**config.mk**
```make
export PLATFORM = asap7
export DESIGN_NAME = ternary_logic_unit
export DESIGN_NICKNAME = d
export VERILOG_FILES = /design/src/rtl/ternary_logic_unit.sv
export SDC_FILE = /design/constraint.sdc
export NUM_CORES = 1
export LEC_CHECK = 0
export ABC_AREA = 1
export BUFFER_PORTS_ARGS = -buffer_cell BUFx4_ASAP7_75t_R
export CORE_ASPECT_RATIO = 1.2
export CORE_MARGIN = 3
export CORE_UTILIZATION = 61
export CORNER = TC
export CTS_BUF_LIST = BUFx8_ASAP7_75t_R
export CTS_CLUSTER_SIZE = 8
export DETAILED_ROUTE_END_ITERATION = 16
export PLACE_DENSITY = 0.95
export SETUP_SLACK_MARGIN = 5.0
export SLEW_MARGIN = 20
export SYNTH_ARGS = -nofsm -noshare
export SYNTH_HDL_FRONTEND = slang
export SYNTH_SLANG_ARGS = --single-unit
export TNS_END_PERCENT = 30
```
**constraint.sdc**
```tcl
# times in ps, capacitances in fF
create_clock -name clk -period 327 [get_ports clk]
set_input_delay 81.75 -clock clk [delete_from_list [all_inputs] [get_ports clk]]
set_output_delay 81.75 -clock clk [all_outputs]
set_load 0.5 [all_outputs]
```
**src/rtl/ternary_logic_unit.sv**
```systemverilog
// ternary_logic_unit
// Registered ternary ALU slice. Applies trit-wise OR(max), AND(min), NOT(2-a)
// and SUM(mod 3) to TRITS-wide words, or folds a burst of words with OR/AND.
// Trit codes: 00=0, 01=1, 10=2, 11=illegal (propagates as 11 and raises err).
//
// Ports:
//   clk, rst_n          clock (rising edge), async active-low reset
//   in_valid/in_ready   input handshake; in_last closes an accumulation burst
//   op                  000 OR, 001 AND, 010 NOT, 011 SUM, 100 ACC_OR,
//                       101 ACC_AND, 11x reserved
//   a, b                operands, trit i at bits [2i+1:2i]
//   out_valid/out_ready output handshake
//   y, err, cnt         result word, error flag, beats folded into y
//
// Accumulate FSM:
//   state   | meaning
//   IDLE    | no burst open; next beat is a trit op or the first ACC beat
//   ACCUM   | burst open; beats fold into acc_q with the latched op
module ternary_logic_unit #(
  parameter int TRITS   = 4,
  parameter int ACC_LEN = 4,
  parameter int CNT_W   = 3
) (
  input  logic                 clk,
  input  logic                 rst_n,
  input  logic                 in_valid,
  output logic                 in_ready,
  input  logic                 in_last,
  input  logic [2:0]           op,
  input  logic [2*TRITS-1:0]   a,
  input  logic [2*TRITS-1:0]   b,
  output logic                 out_valid,
  input  logic                 out_ready,
  output logic [2*TRITS-1:0]   y,
  output logic                 err,
  output logic [CNT_W-1:0]     cnt
);

  localparam logic [0:0] S_IDLE  = 1'b0;
  localparam logic [0:0] S_ACCUM = 1'b1;
  localparam logic [CNT_W-1:0] ACC_LEN_C = CNT_W'(ACC_LEN);

  logic [0:0]           state;
  logic [2*TRITS-1:0]   acc_q;
  logic                 acc_err_q;
  logic                 acc_and_q;
  logic [CNT_W-1:0]     cnt_int;

  logic                 xfer_in;
  logic                 xfer_out;
  logic                 beat_acc;
  logic                 emit_acc;
  logic [CNT_W-1:0]     new_cnt;
  logic [2*TRITS-1:0]   op_y;
  logic                 op_err;
  logic [2*TRITS-1:0]   fold_y;
  logic                 fold_err;
  logic [2:0]           t_op;
  logic [1:0]           t_fold;

  // Returns {err, trit} for a single-beat trit op.
  function automatic logic [2:0] trit_op(input logic [2:0] f, input logic [1:0] ta,
                                         input logic [1:0] tb);
    logic       uses_b;
    logic [2:0] s;
    uses_b = (f != 3'b010);
    s = {1'b0, ta} + {1'b0, tb};
    if (f[2:1] == 2'b11) return 3'b111;
    if (ta == 2'b11 || (uses_b && tb == 2'b11)) return 3'b111;
    case (f[1:0])
      2'b00:   return {1'b0, (ta > tb) ? ta : tb};
      2'b01:   return {1'b0, (ta < tb) ? ta : tb};
      2'b10:   return {1'b0, 2'd2 - ta};
      default: return {1'b0, (s >= 3'd3) ? 2'(s - 3'd3) : s[1:0]};
    endcase
  endfunction

  // An illegal code on either side is sticky: max/min must never clear it.
  function automatic logic [1:0] fold_trit(input logic and_mode, input logic [1:0] tc,
                                           input logic [1:0] ta);
    if (tc == 2'b11 || ta == 2'b11) return 2'b11;
    if (and_mode) return (tc < ta) ? tc : ta;
    return (tc > ta) ? tc : ta;
  endfunction

  assign in_ready = !out_valid || out_ready;
  assign xfer_in  = in_valid && in_ready;
  assign xfer_out = out_valid && out_ready;

  // In ACCUM the op input is ignored, so every beat belongs to the burst.
  assign beat_acc = (state == S_ACCUM) || (op[2:1] == 2'b10);
  assign new_cnt  = (state == S_ACCUM) ? cnt_int + CNT_W'(1) : CNT_W'(1);
  assign emit_acc = in_last || (new_cnt == ACC_LEN_C);

  always_comb begin
    op_y     = '0;
    op_err   = 1'b0;
    fold_y   = '0;
    fold_err = (state == S_ACCUM) ? acc_err_q : 1'b0;
    t_op     = '0;
    t_fold   = '0;
    for (int i = 0; i < TRITS; i++) begin
      t_op = trit_op(op, a[2*i +: 2], b[2*i +: 2]);
      op_y[2*i +: 2] = t_op[1:0];
      op_err = op_err | t_op[2];
      if (state == S_ACCUM) t_fold = fold_trit(acc_and_q, acc_q[2*i +: 2], a[2*i +: 2]);
      else                  t_fold = a[2*i +: 2];
      fold_y[2*i +: 2] = t_fold;
      if (a[2*i +: 2] == 2'b11) fold_err = 1'b1;
    end
  end

  always_ff @(posedge clk or negedge rst_n) begin
    if (!rst_n) begin
      state     <= S_IDLE;
      acc_q     <= '0;
      acc_err_q <= 1'b0;
      acc_and_q <= 1'b0;
      cnt_int   <= '0;
      out_valid <= 1'b0;
      y         <= '0;
      err       <= 1'b0;
      cnt       <= '0;
    end else if (xfer_in) begin
      if (beat_acc) begin
        acc_q     <= fold_y;
        acc_err_q <= fold_err;
        cnt_int   <= new_cnt;
        if (state == S_IDLE) acc_and_q <= op[0];
        if (emit_acc) begin
          state     <= S_IDLE;
          out_valid <= 1'b1;
          y         <= fold_y;
          err       <= fold_err;
          cnt       <= new_cnt;
        end else begin
          state <= S_ACCUM;
          if (xfer_out) out_valid <= 1'b0;
        end
      end else begin
        out_valid <= 1'b1;
        y         <= op_y;
        err       <= op_err;
        cnt       <= CNT_W'(1);
      end
    end else if (xfer_out) begin
      out_valid <= 1'b0;
    end
  end

endmodule

```
==> results.toml, run 1 <==
[logic_synthesis]
synth_cell_types = 31
ys.flop_type = "DFFASRHQNx1"
async_flop_share_pct = 100
syn_inst = 368
yosysMostFrequentCell = "NOR2x1"
netlist_area_sq_um = 41.5
synth.top_cells.by_count = "NOR2x1, NAND2x1, INVx1"
ys_seq_area_share_pct = 24.6
ys_ff_latch = 27
syn_area_per_cell_sq_um = 0.113
synth_top_area_cell = "DFFASRHQNx1"
yosysTopAreaCellShare_pct = 24.6
ys.warnings.count = 1
yosys-top-cells-area = "DFFASRHQNx1, NOR2x1, NAND2x1"

[cts]
cts_buffer_depth = 2
clkTransAtPathRegs_ps = 18
cts.sinks = 27
cts_setup_buffers = 0
numCtsBuffers = 3
ctsResizeCount = 0
cts_htree_levels = 1
cts_root_buf = "BUFx8"
worstSkewPairLatency_ps = 46
hold_buffers = 0
cts_tree = "built"

[sta]
timing.hold.ws_ps = 42.1
slew-limit-headroom_pct = 76.5
finClkSkew_ps = 2.11
rsz0062_at_grt = "no"
final_hold_viol_count = 0
setup_viol = 0
final.min_clock_period_ps = 264
tightest_slew_ps = 75.2
fmax_mhz = 3790
final_max_slew_viol_count = 0
fin_crit_sh_pct = 80.8
fin_setup_tns_ps = 0

[power]
powerDensity_nw_per_um2 = 13100
power.leakage_nw = 31.4
peakVddDrop_uv = 2900
finalPower_mw = 0.626

[drt]
wl_um = 829
dr.pass1.iters = 3
drtIter0Drc = 88
vias = 3076
wl_per_cell_um = 1.70
route.antenna.remaining_nets = 0
vias_per_cell = 6.32
drc_errors = 0

[placement]
gp_congestion = 0.567
io_buffer_count = 37
place.detailed.hpwl_um = 730

[grt]
grt_usage_pct = 4.98
grt_pass1_vias = 2959
grt_pass1_wl_um = 1360
grt.overflow.total = 0
grt_max_degree = 28

[floorplan]
fp.coreArea_sq_um = 64.9
die_h_um = 15.0
die_w_um = 13.5
start_util_pct = 64.1
ios = 38
rows = 32
die-area_sq_um = 204

[setup_path]
critPathMaxFanout = 16
cp-end-kind = "flip-flop"
path_cells = "INVx1 -> AO21x2 -> INVx4 -> OAI21x1 -> BUFx3 -> AOI21x1 -> OAI21x1 -> NAND2x1"
cp_data_arrival_time_ps = 294
crit_required_ps = 356
setup.worst_path.class = "flip-flop to flip-flop"
slowest_delay_ps = 60
critPathLaunchType = "flip-flop"
path_buf_inv = 3
crit_path_frequent_cell = "OAI21x1"
crit_family = "compound AO/OA/AOI/OAI gates"
cpMaxStageDelayCell = "DFFASRHQNx1"

[status]
outcome = "finished, final reports clean"

[cells_and_area]
syn_to_final_growth_pct = 15.3
final_util_pct = 73.8
num_antenna_cells = 0
drive_gt1_share_pct = 21.5
final_nets = 448

[hold_path]
min_path_type = "primary input to asynchronous set/reset pin"

[job]
drv_cap = 0
sequential cells by signal, summed over array words and instances, names as in the netlist:
signal	cells
acc_err_q	1
err	1
cnt_int	3
acc_and_q	1
out_valid	1
acc_q	8
cnt	3
y	8
state	1
cell families (layout without fill, tap and decap cells):
| kind of cell | count (synthesis) | count (layout) | share of synthesized area (%) |
|---|---|---|---|
| AOI/OAI and AO/OA | 115 | 115 | 30.1 |
| xor gates and xnor gates | 11 | 11 | 4.25 |
| adders and majority gates | 1 | 1 | 0.316 |
| buffers and inverters | 73 | 102 | 9.58 |
| DFF | 27 | 27 | 24.6 |
| other | 1 | 27 | 0.105 |
| and+or+nand+nor | 140 | 140 | 31.0 |
layout by cell type (no fill, tap or decap), types with 2 or more instances in the layout:
cell type,netlist,final
AND2x2,12,12
AND3x1,3,3
AND4x1,2,2
AO21x1,33,33
AOI211x1,3,3
AOI21x1,27,27
AOI22x1,2,2
BUFx3,4,5
BUFx4,0,37
BUFx8,0,3
DFFASRHQNx1,27,27
INVx1,53,54
NAND2x1,54,54
NAND3x1,2,2
NOR2x1,55,55
NOR3x1,5,5
OA211x2,2,2
OA21x2,13,13
OAI21x1,33,33
OR3x1,4,4
TIEHIx1,1,27
XOR2x2,11,11
layer usage:
metal | track usage, % | routed length (um) | vias up
M7 | 0 | 0 | -
M6 | 0 | 0 | 0
M5 | 1.49 | 24 | 0
M4 | 1.41 | 92 | 17
M3 | 11.0 | 435 | 163
M2 | 9.95 | 277 | 1639
M1 | - | - | 1257
final cells by class:
class,count,area [sq um]
clock buffer,3,0.525
tie,27,1.18
timing repair buffer,42,4.21
sequential,27,10.2
multi-input combinational,267,27.3
tap,64,1.87
inverter,56,2.54
fill,336,17.0
clock inverter,1,0.0437
per-stage QoR:
stage	setup slack (ps)	cells	area, sq um
CTS	65.1	487	47.9
floorplan	49.8	394	42.7
global route	53.8	487	47.9
detailed placement	15.5	483	47.3
global placement	21.7	483	47.3
finish	62.9	487	47.9
where the power goes:
group          switching (mW)  internal, mW
Clock                  0.0293        0.0320
Sequential             0.0399         0.157
Combinational           0.190         0.178
Total                   0.259         0.367
worst paths after layout:
path | slack (ps) | start | endpoint | cells past startpoint
worst max-delay path | 63 | state$_DFFE_PN0P_ | y[6]$_DFFE_PN0P_ | 8
worst min-delay path | 42 | rst_n | out_valid$_DFF_PN0_ | 1
worst max register to register | 63 | state$_DFFE_PN0P_ | y[6]$_DFFE_PN0P_ | 8
worst min register to register | 70 | cnt[2]$_DFFE_PN0P_ | cnt[2]$_DFFE_PN0P_ | 2
max in group asynchronous | 262 | rst_n | cnt_int[1]$_DFFE_PN0P_ | 1
min in group clk | 69 | op[0] | acc_and_q$_DFFE_PN0P_ | 2
(Power assumes the default switching activity.)
==> inputs of run 2 (changes only) <==
--- a/config.mk
+++ b/config.mk
@@ -9,12 +9,12 @@
 export BUFFER_PORTS_ARGS = -buffer_cell BUFx4_ASAP7_75t_R
 export CORE_ASPECT_RATIO = 1.2
 export CORE_MARGIN = 3
-export CORE_UTILIZATION = 61
+export CORE_UTILIZATION = 55
 export CORNER = TC
 export CTS_BUF_LIST = BUFx8_ASAP7_75t_R
 export CTS_CLUSTER_SIZE = 8
 export DETAILED_ROUTE_END_ITERATION = 16
-export PLACE_DENSITY = 0.95
+export PLACE_DENSITY = 0.91
 export SETUP_SLACK_MARGIN = 5.0
 export SLEW_MARGIN = 20
 export SYNTH_ARGS = -nofsm -noshare
==> constraint.sdc (replaced) <==
# times in ps, capacitances in fF
create_clock -name clk -period 230 [get_ports clk]
set_input_delay 57.5 -clock clk [delete_from_list [all_inputs] [get_ports clk]]
set_output_delay 57.5 -clock clk [all_outputs]
set_load 0.5 [all_outputs]
==> results.toml, run 2 (synthesis gave the netlist of run 1 again) <==
[status]
outcome = "finished, violations left"
violations = "setup timing"

[drt]
drtIter0Drc = 85
wl_m3_um = 496
vias_per_cell = 6.15
vias = 3382
m4_length_um = 87
dr.pass1.iters = 4
wl_per_cell_um = 1.68
route.antenna.remaining_nets = 0
drc_errors = 0
wl_um = 923
m2Wirelength_um = 307

[grt]
grt.overflow.total = 0
grt_pass1_vias = 3315
grt_pass1_wl_um = 1520
grt_max_degree = 28
grt_usage_pct = 5.17

[setup_path]
reg2regPathDepth = 8
rrSetupSlack_ps = -10
worstSetupEndpoint = "y[6]$_DFFE_PN0P_"
cp-startpoint = "cnt_int[2]$_DFFE_PN0P_"
crit_required_ps = 258
critPathMaxFanout = 5
r2r_start = "cnt_int[2]$_DFFE_PN0P_"
cp-end-kind = "flip-flop"
setup.worst_path.class = "flip-flop to flip-flop"
r2r-end = "y[6]$_DFFE_PN0P_"
critPathLaunchType = "flip-flop"
cp_data_arrival_time_ps = 268

[sta]
tightest_slew_ps = 77.5
post-route-worst-setup-slack_ps = -9.83
finClkSkew_ps = 3.01
setup_viol = 10
slew-limit-headroom_pct = 75.8
final_max_slew_viol_count = 0
timing.hold.ws_ps = 16.4
fin_crit_sh_pct = 104
fmax_mhz = 4170
final_hold_viol_count = 0
final.min_clock_period_ps = 240
fin_setup_tns_ps = -34.2
rsz0062_at_grt = "yes"

[power]
peakVddDrop_uv = 4500
power.share.sequential_pct = 28.0
p_comb_share_pct = 62.9
p_sw_share_pct = 40.4
p_switching_mw = 0.390
clkPwrFrac_pct = 9.2
power.leakage_nw = 40.2
powerDensity_nw_per_um2 = 17800
internal_power_mw = 0.575

[cts]
worstSkewPairLatency_ps = 47
cts.sinks = 27
cts_root_buf = "BUFx8"
cts_tree = "built"
cts_buffer_depth = 2
cts_htree_levels = 1
clkTransAtPathRegs_ps = 19
hold_buffers = 0
numCtsBuffers = 3

[cells_and_area]
multi_input_area_sq_um = 27.5
final_common_cell = "NOR2x1"
nFillCells = 344
drive_gt1_share_pct = 32.4
num_antenna_cells = 0
final_cell_mix = "NOR2x1, NAND2x1, INVx1, BUFx3, BUFx4"
syn_to_final_growth_pct = 30.7
final_nets = 507
regArea_sq_um = 10.2
biggestRegsByFlops = "acc_q: 8 flops, y: 8 flops"

[floorplan]
start_util_pct = 57.4
die_h_um = 15.5
die-area_sq_um = 216
die_w_um = 13.9
ios = 38
rows = 34
fp.coreArea_sq_um = 72.4

[job]
drv_cap = 0

[placement]
io_buffer_count = 37
gp_congestion = 0.547
place.detailed.hpwl_um = 812

[hold_path]
min_path_type = "primary input to asynchronous set/reset pin"
-- run 2: layout make-up --
| cell class | instances | share of cell area, % |
|---|---|---|
| tie cells | 27 | 2.18 |
| clock buffers | 3 | 0.967 |
| repair buffers | 101 | 18.8 |
| well taps | 68 | 3.65 |
| multi-input cells | 267 | 50.7 |
| clock inverters | 1 | 0.107 |
| inverters | 56 | 4.78 |
| flip-flops and latches | 27 | 18.9 |
-- run 2: worst max-delay path: stages (launching register included) --
cell,delay (ps)
DFFASRHQNx1,61
INVx1,15
OR3x1,33
OAI21x1,16
OAI21x1,20
BUFx3,30
AOI21x1,18
OAI21x1,15
NAND2x1,13
-- run 2: worst min-delay path by stage --
stage                                       end  slack, ps  depth (start not counted)
after floorplan           acc_and_q$_DFFE_PN0P_         36                          0
after global placement       cnt[0]$_DFFE_PN0P_         70                          2
after detailed placement     cnt[2]$_DFFE_PN0P_         70                          2
after CTS                      y[5]$_DFFE_PN0P_         20                          1
after global routing           y[5]$_DFFE_PN0P_         19                          1
final                      acc_q[0]$_DFFE_PN0P_         16                          1
-- run 2: power by group through the flow --
stage	logic, mW	clock network (mW)	registers [mW]
after floorplan	0.431	0	0.269
after global placement	0.570	0	0.272
after detailed placement	0.583	0	0.273
after CTS	0.594	0.0875	0.272
after global routing	0.638	0.0906	0.274
final	0.607	0.0885	0.270
-- run 2: what timing repair did --
| item | CTS | global route |
|---|---|---|
| pin swaps | 3 | 3 |
| gates resized for setup | 9 | 5 |
| setup buffers | 3 | 3 |
| endpoints found under the setup margin | 23 | 24 |
-- run 2: layer usage --
| metal | vias to the layer above | global-route usage (%) | part of all wire, % |
|---|---|---|---|
| M5 | 0 | 1.55 | 3.4 |
| M3 | 157 | 11.8 | 54 |
| M6 | 0 | 0 | 0 |
| M7 | - | 0 | 0 |
| M2 | 1835 | 10.3 | 33 |
| M1 | 1375 | - | - |
| M4 | 15 | 1.07 | 9.4 |
-- run 2: metrics by stage --
stage	utilization [%]	setup slack (ps)	area, sq um	total power, mW	cells
final	75.0	-9.83	54.3	0.965	550
after global routing	75.0	-16.6	54.3	1.00	550
after CTS	74.3	-10.5	53.8	0.954	547
after detailed placement	72.8	-29.0	52.7	0.856	540
after global placement	72.8	-21.5	52.7	0.842	540
after floorplan	-	-21.7	42.9	0.701	394
==> inputs of run 3 (changes only) <==
==> constraint.sdc (replaced) <==
# times in ps, capacitances in fF
create_clock -name clk -period 230 [get_ports clk]
set_input_delay 11.5 -clock clk [delete_from_list [all_inputs] [get_ports clk]]
set_output_delay 11.5 -clock clk [all_outputs]
set_load 0.5 [all_outputs]
==> results.toml, run 3 (synthesis gave the netlist of run 1 again) <==
[grt]
m4_usage_pct = 1.06
use_m2_pct = 10.2
grt_usage_pct = 5.06
grt_pass1_vias = 3268
m3_usage_pct = 11.4
grt_max_degree = 28
busiest_layer = "M3"
grt.overflow.total = 0
grt_pass1_wl_um = 1480

[power]
finalPower_mw = 0.961
powerDensity_nw_per_um2 = 18800
power.leakage_nw = 35.8
peakVddDrop_uv = 4370

[setup_path]
slowest_delay_ps = 60
critPathLaunchType = "flip-flop"
path_cells = "INVx1 -> OR3x1 -> OAI21x1 -> OAI21x1 -> BUFx6f -> AOI21x1 -> OAI21x1 -> NAND2x1"
crit_required_ps = 261
cp-end-kind = "flip-flop"
cpMaxStageDelayCell = "DFFASRHQNx1"
crit_path_frequent_cell = "OAI21x1"
cp_data_arrival_time_ps = 264
setup.worst_path.class = "flip-flop to flip-flop"
critPathMaxFanout = 9

[sta]
fin_crit_sh_pct = 101
final_max_slew_viol_count = 0
timing.hold.ws_ps = 14.9
slew-limit-headroom_pct = 62.8
post-route-worst-setup-slack_ps = -2.99
final_hold_viol_count = 0
tightest_slew_ps = 119
rsz0062_at_grt = "yes"
final.min_clock_period_ps = 233
finClkSkew_ps = 2.24
setup_viol = 6
fmax_mhz = 4290

[cells_and_area]
fin_cells = 522
syn_to_final_growth_pct = 23.2
final_util_pct = 70.7
drive_gt1_share_pct = 27.3
nFillCells = 366
final_nets = 479
num_antenna_cells = 0
final_cell_mix = "NAND2x1, NOR2x1, INVx1, BUFx4"
biggestRegsByFlops = "acc_q: 8 flops, y: 8 flops"

[drt]
dr.pass1.iters = 4
wl_um = 929
drtIter0Drc = 63
vias = 3308
route.antenna.remaining_nets = 0
drc_errors = 0
wl_per_cell_um = 1.78
vias_per_cell = 6.34

[status]
outcome = "finished, violations left"
violations = "setup timing"

[floorplan]
ios = 38
die-area_sq_um = 216
start_util_pct = 57.4
die_h_um = 15.5
fp.coreArea_sq_um = 72.4
rows = 34
die_w_um = 13.9

[hold_path]
min_path_type = "primary input to flip-flop"

[cts]
cts_htree_levels = 1
worstSkewPairLatency_ps = 47
cts_tree = "built"
cts.sinks = 27
cts_root_buf = "BUFx8"
numCtsBuffers = 3
clkTransAtPathRegs_ps = 18
cts_buffer_depth = 2

[placement]
place.detailed.hpwl_um = 774
gp_congestion = 0.533
placed_cells = 505
io_buffer_count = 37

[job]
drv_cap = 0
run 3: layout make-up:
type | instances | area, sq um | share of cell area [%]
Multi-Input combinational cell | 267 | 27.4 | 53.5
Sequential cell | 27 | 10.2 | 20.0
Timing Repair Buffer | 73 | 7.22 | 14.1
Inverter | 56 | 2.61 | 5.10
Tap cell | 68 | 1.98 | 3.87
Tie cell | 27 | 1.18 | 2.31
Clock buffer | 3 | 0.525 | 1.03
Clock inverter | 1 | 0.0437 | 0.0854
run 3: worst max-delay path, delay by kind of cell (launching register included):
family / cells / cell delay [ps]
and+or+nand+nor: 2 / 45
DFF: 1 / 60
buffers and inverters: 2 / 39
AOI/OAI and AO/OA: 4 / 68
run 3: worst paths after layout:
| check | slack, ps | depth (start not counted) | end | startpoint |
|---|---|---|---|---|
| max in group asynchronous | 184 | 3 | cnt[2]$_DFFE_PN0P_ | rst_n |
| worst min-delay path | 15 | 3 | acc_and_q$_DFFE_PN0P_ | op[0] |
| worst min register to register | 70 | 2 | cnt[1]$_DFFE_PN0P_ | cnt[1]$_DFFE_PN0P_ |
| worst max-delay path | -3 | 8 | y[6]$_DFFE_PN0P_ | cnt_int[2]$_DFFE_PN0P_ |
| min in group asynchronous | 19 | 3 | y[5]$_DFFE_PN0P_ | rst_n |
| worst max register to register | -3 | 8 | y[6]$_DFFE_PN0P_ | cnt_int[2]$_DFFE_PN0P_ |
run 3: timing repair:
action,CTS,global route
setup endpoints to repair,20,24
resized for setup,1,8
setup buffers,5,4
hold buffers,4,0
endpoints found under the hold margin,29,0
pin swaps,1,4
run 3: power by group:
part           leakage [nW]  total (mW)  switching, mW  internal [mW]
Clock                 0.742      0.0887         0.0432         0.0456
Combinational          30.4       0.609          0.306          0.303
Sequential             4.68       0.264         0.0411          0.223
Total                  35.8       0.961          0.390          0.571
run 3: per-layer routing:
layer  wire length, um  part of all wire, %  vias to the layer above
M1                   -                    -                     1319
M5                  31                  3.3                        0
M7                   0                    0                        -
M4                 102                   11                       21
M6                   0                    0                        0
M2                 295                   32                     1779
M3                 499                   54                      189
run 3: through the flow:
stage	cell area [sq um]	setup WS [ps]	TNS, ps
after floorplan	42.7	-17.2	-139
after global placement	49.3	0.515	0
after detailed placement	49.3	-8.18	-20.3
after CTS	50.7	0.732	0
after global routing	51.2	-10.0	-95.2
final	51.2	-2.99	-11.0
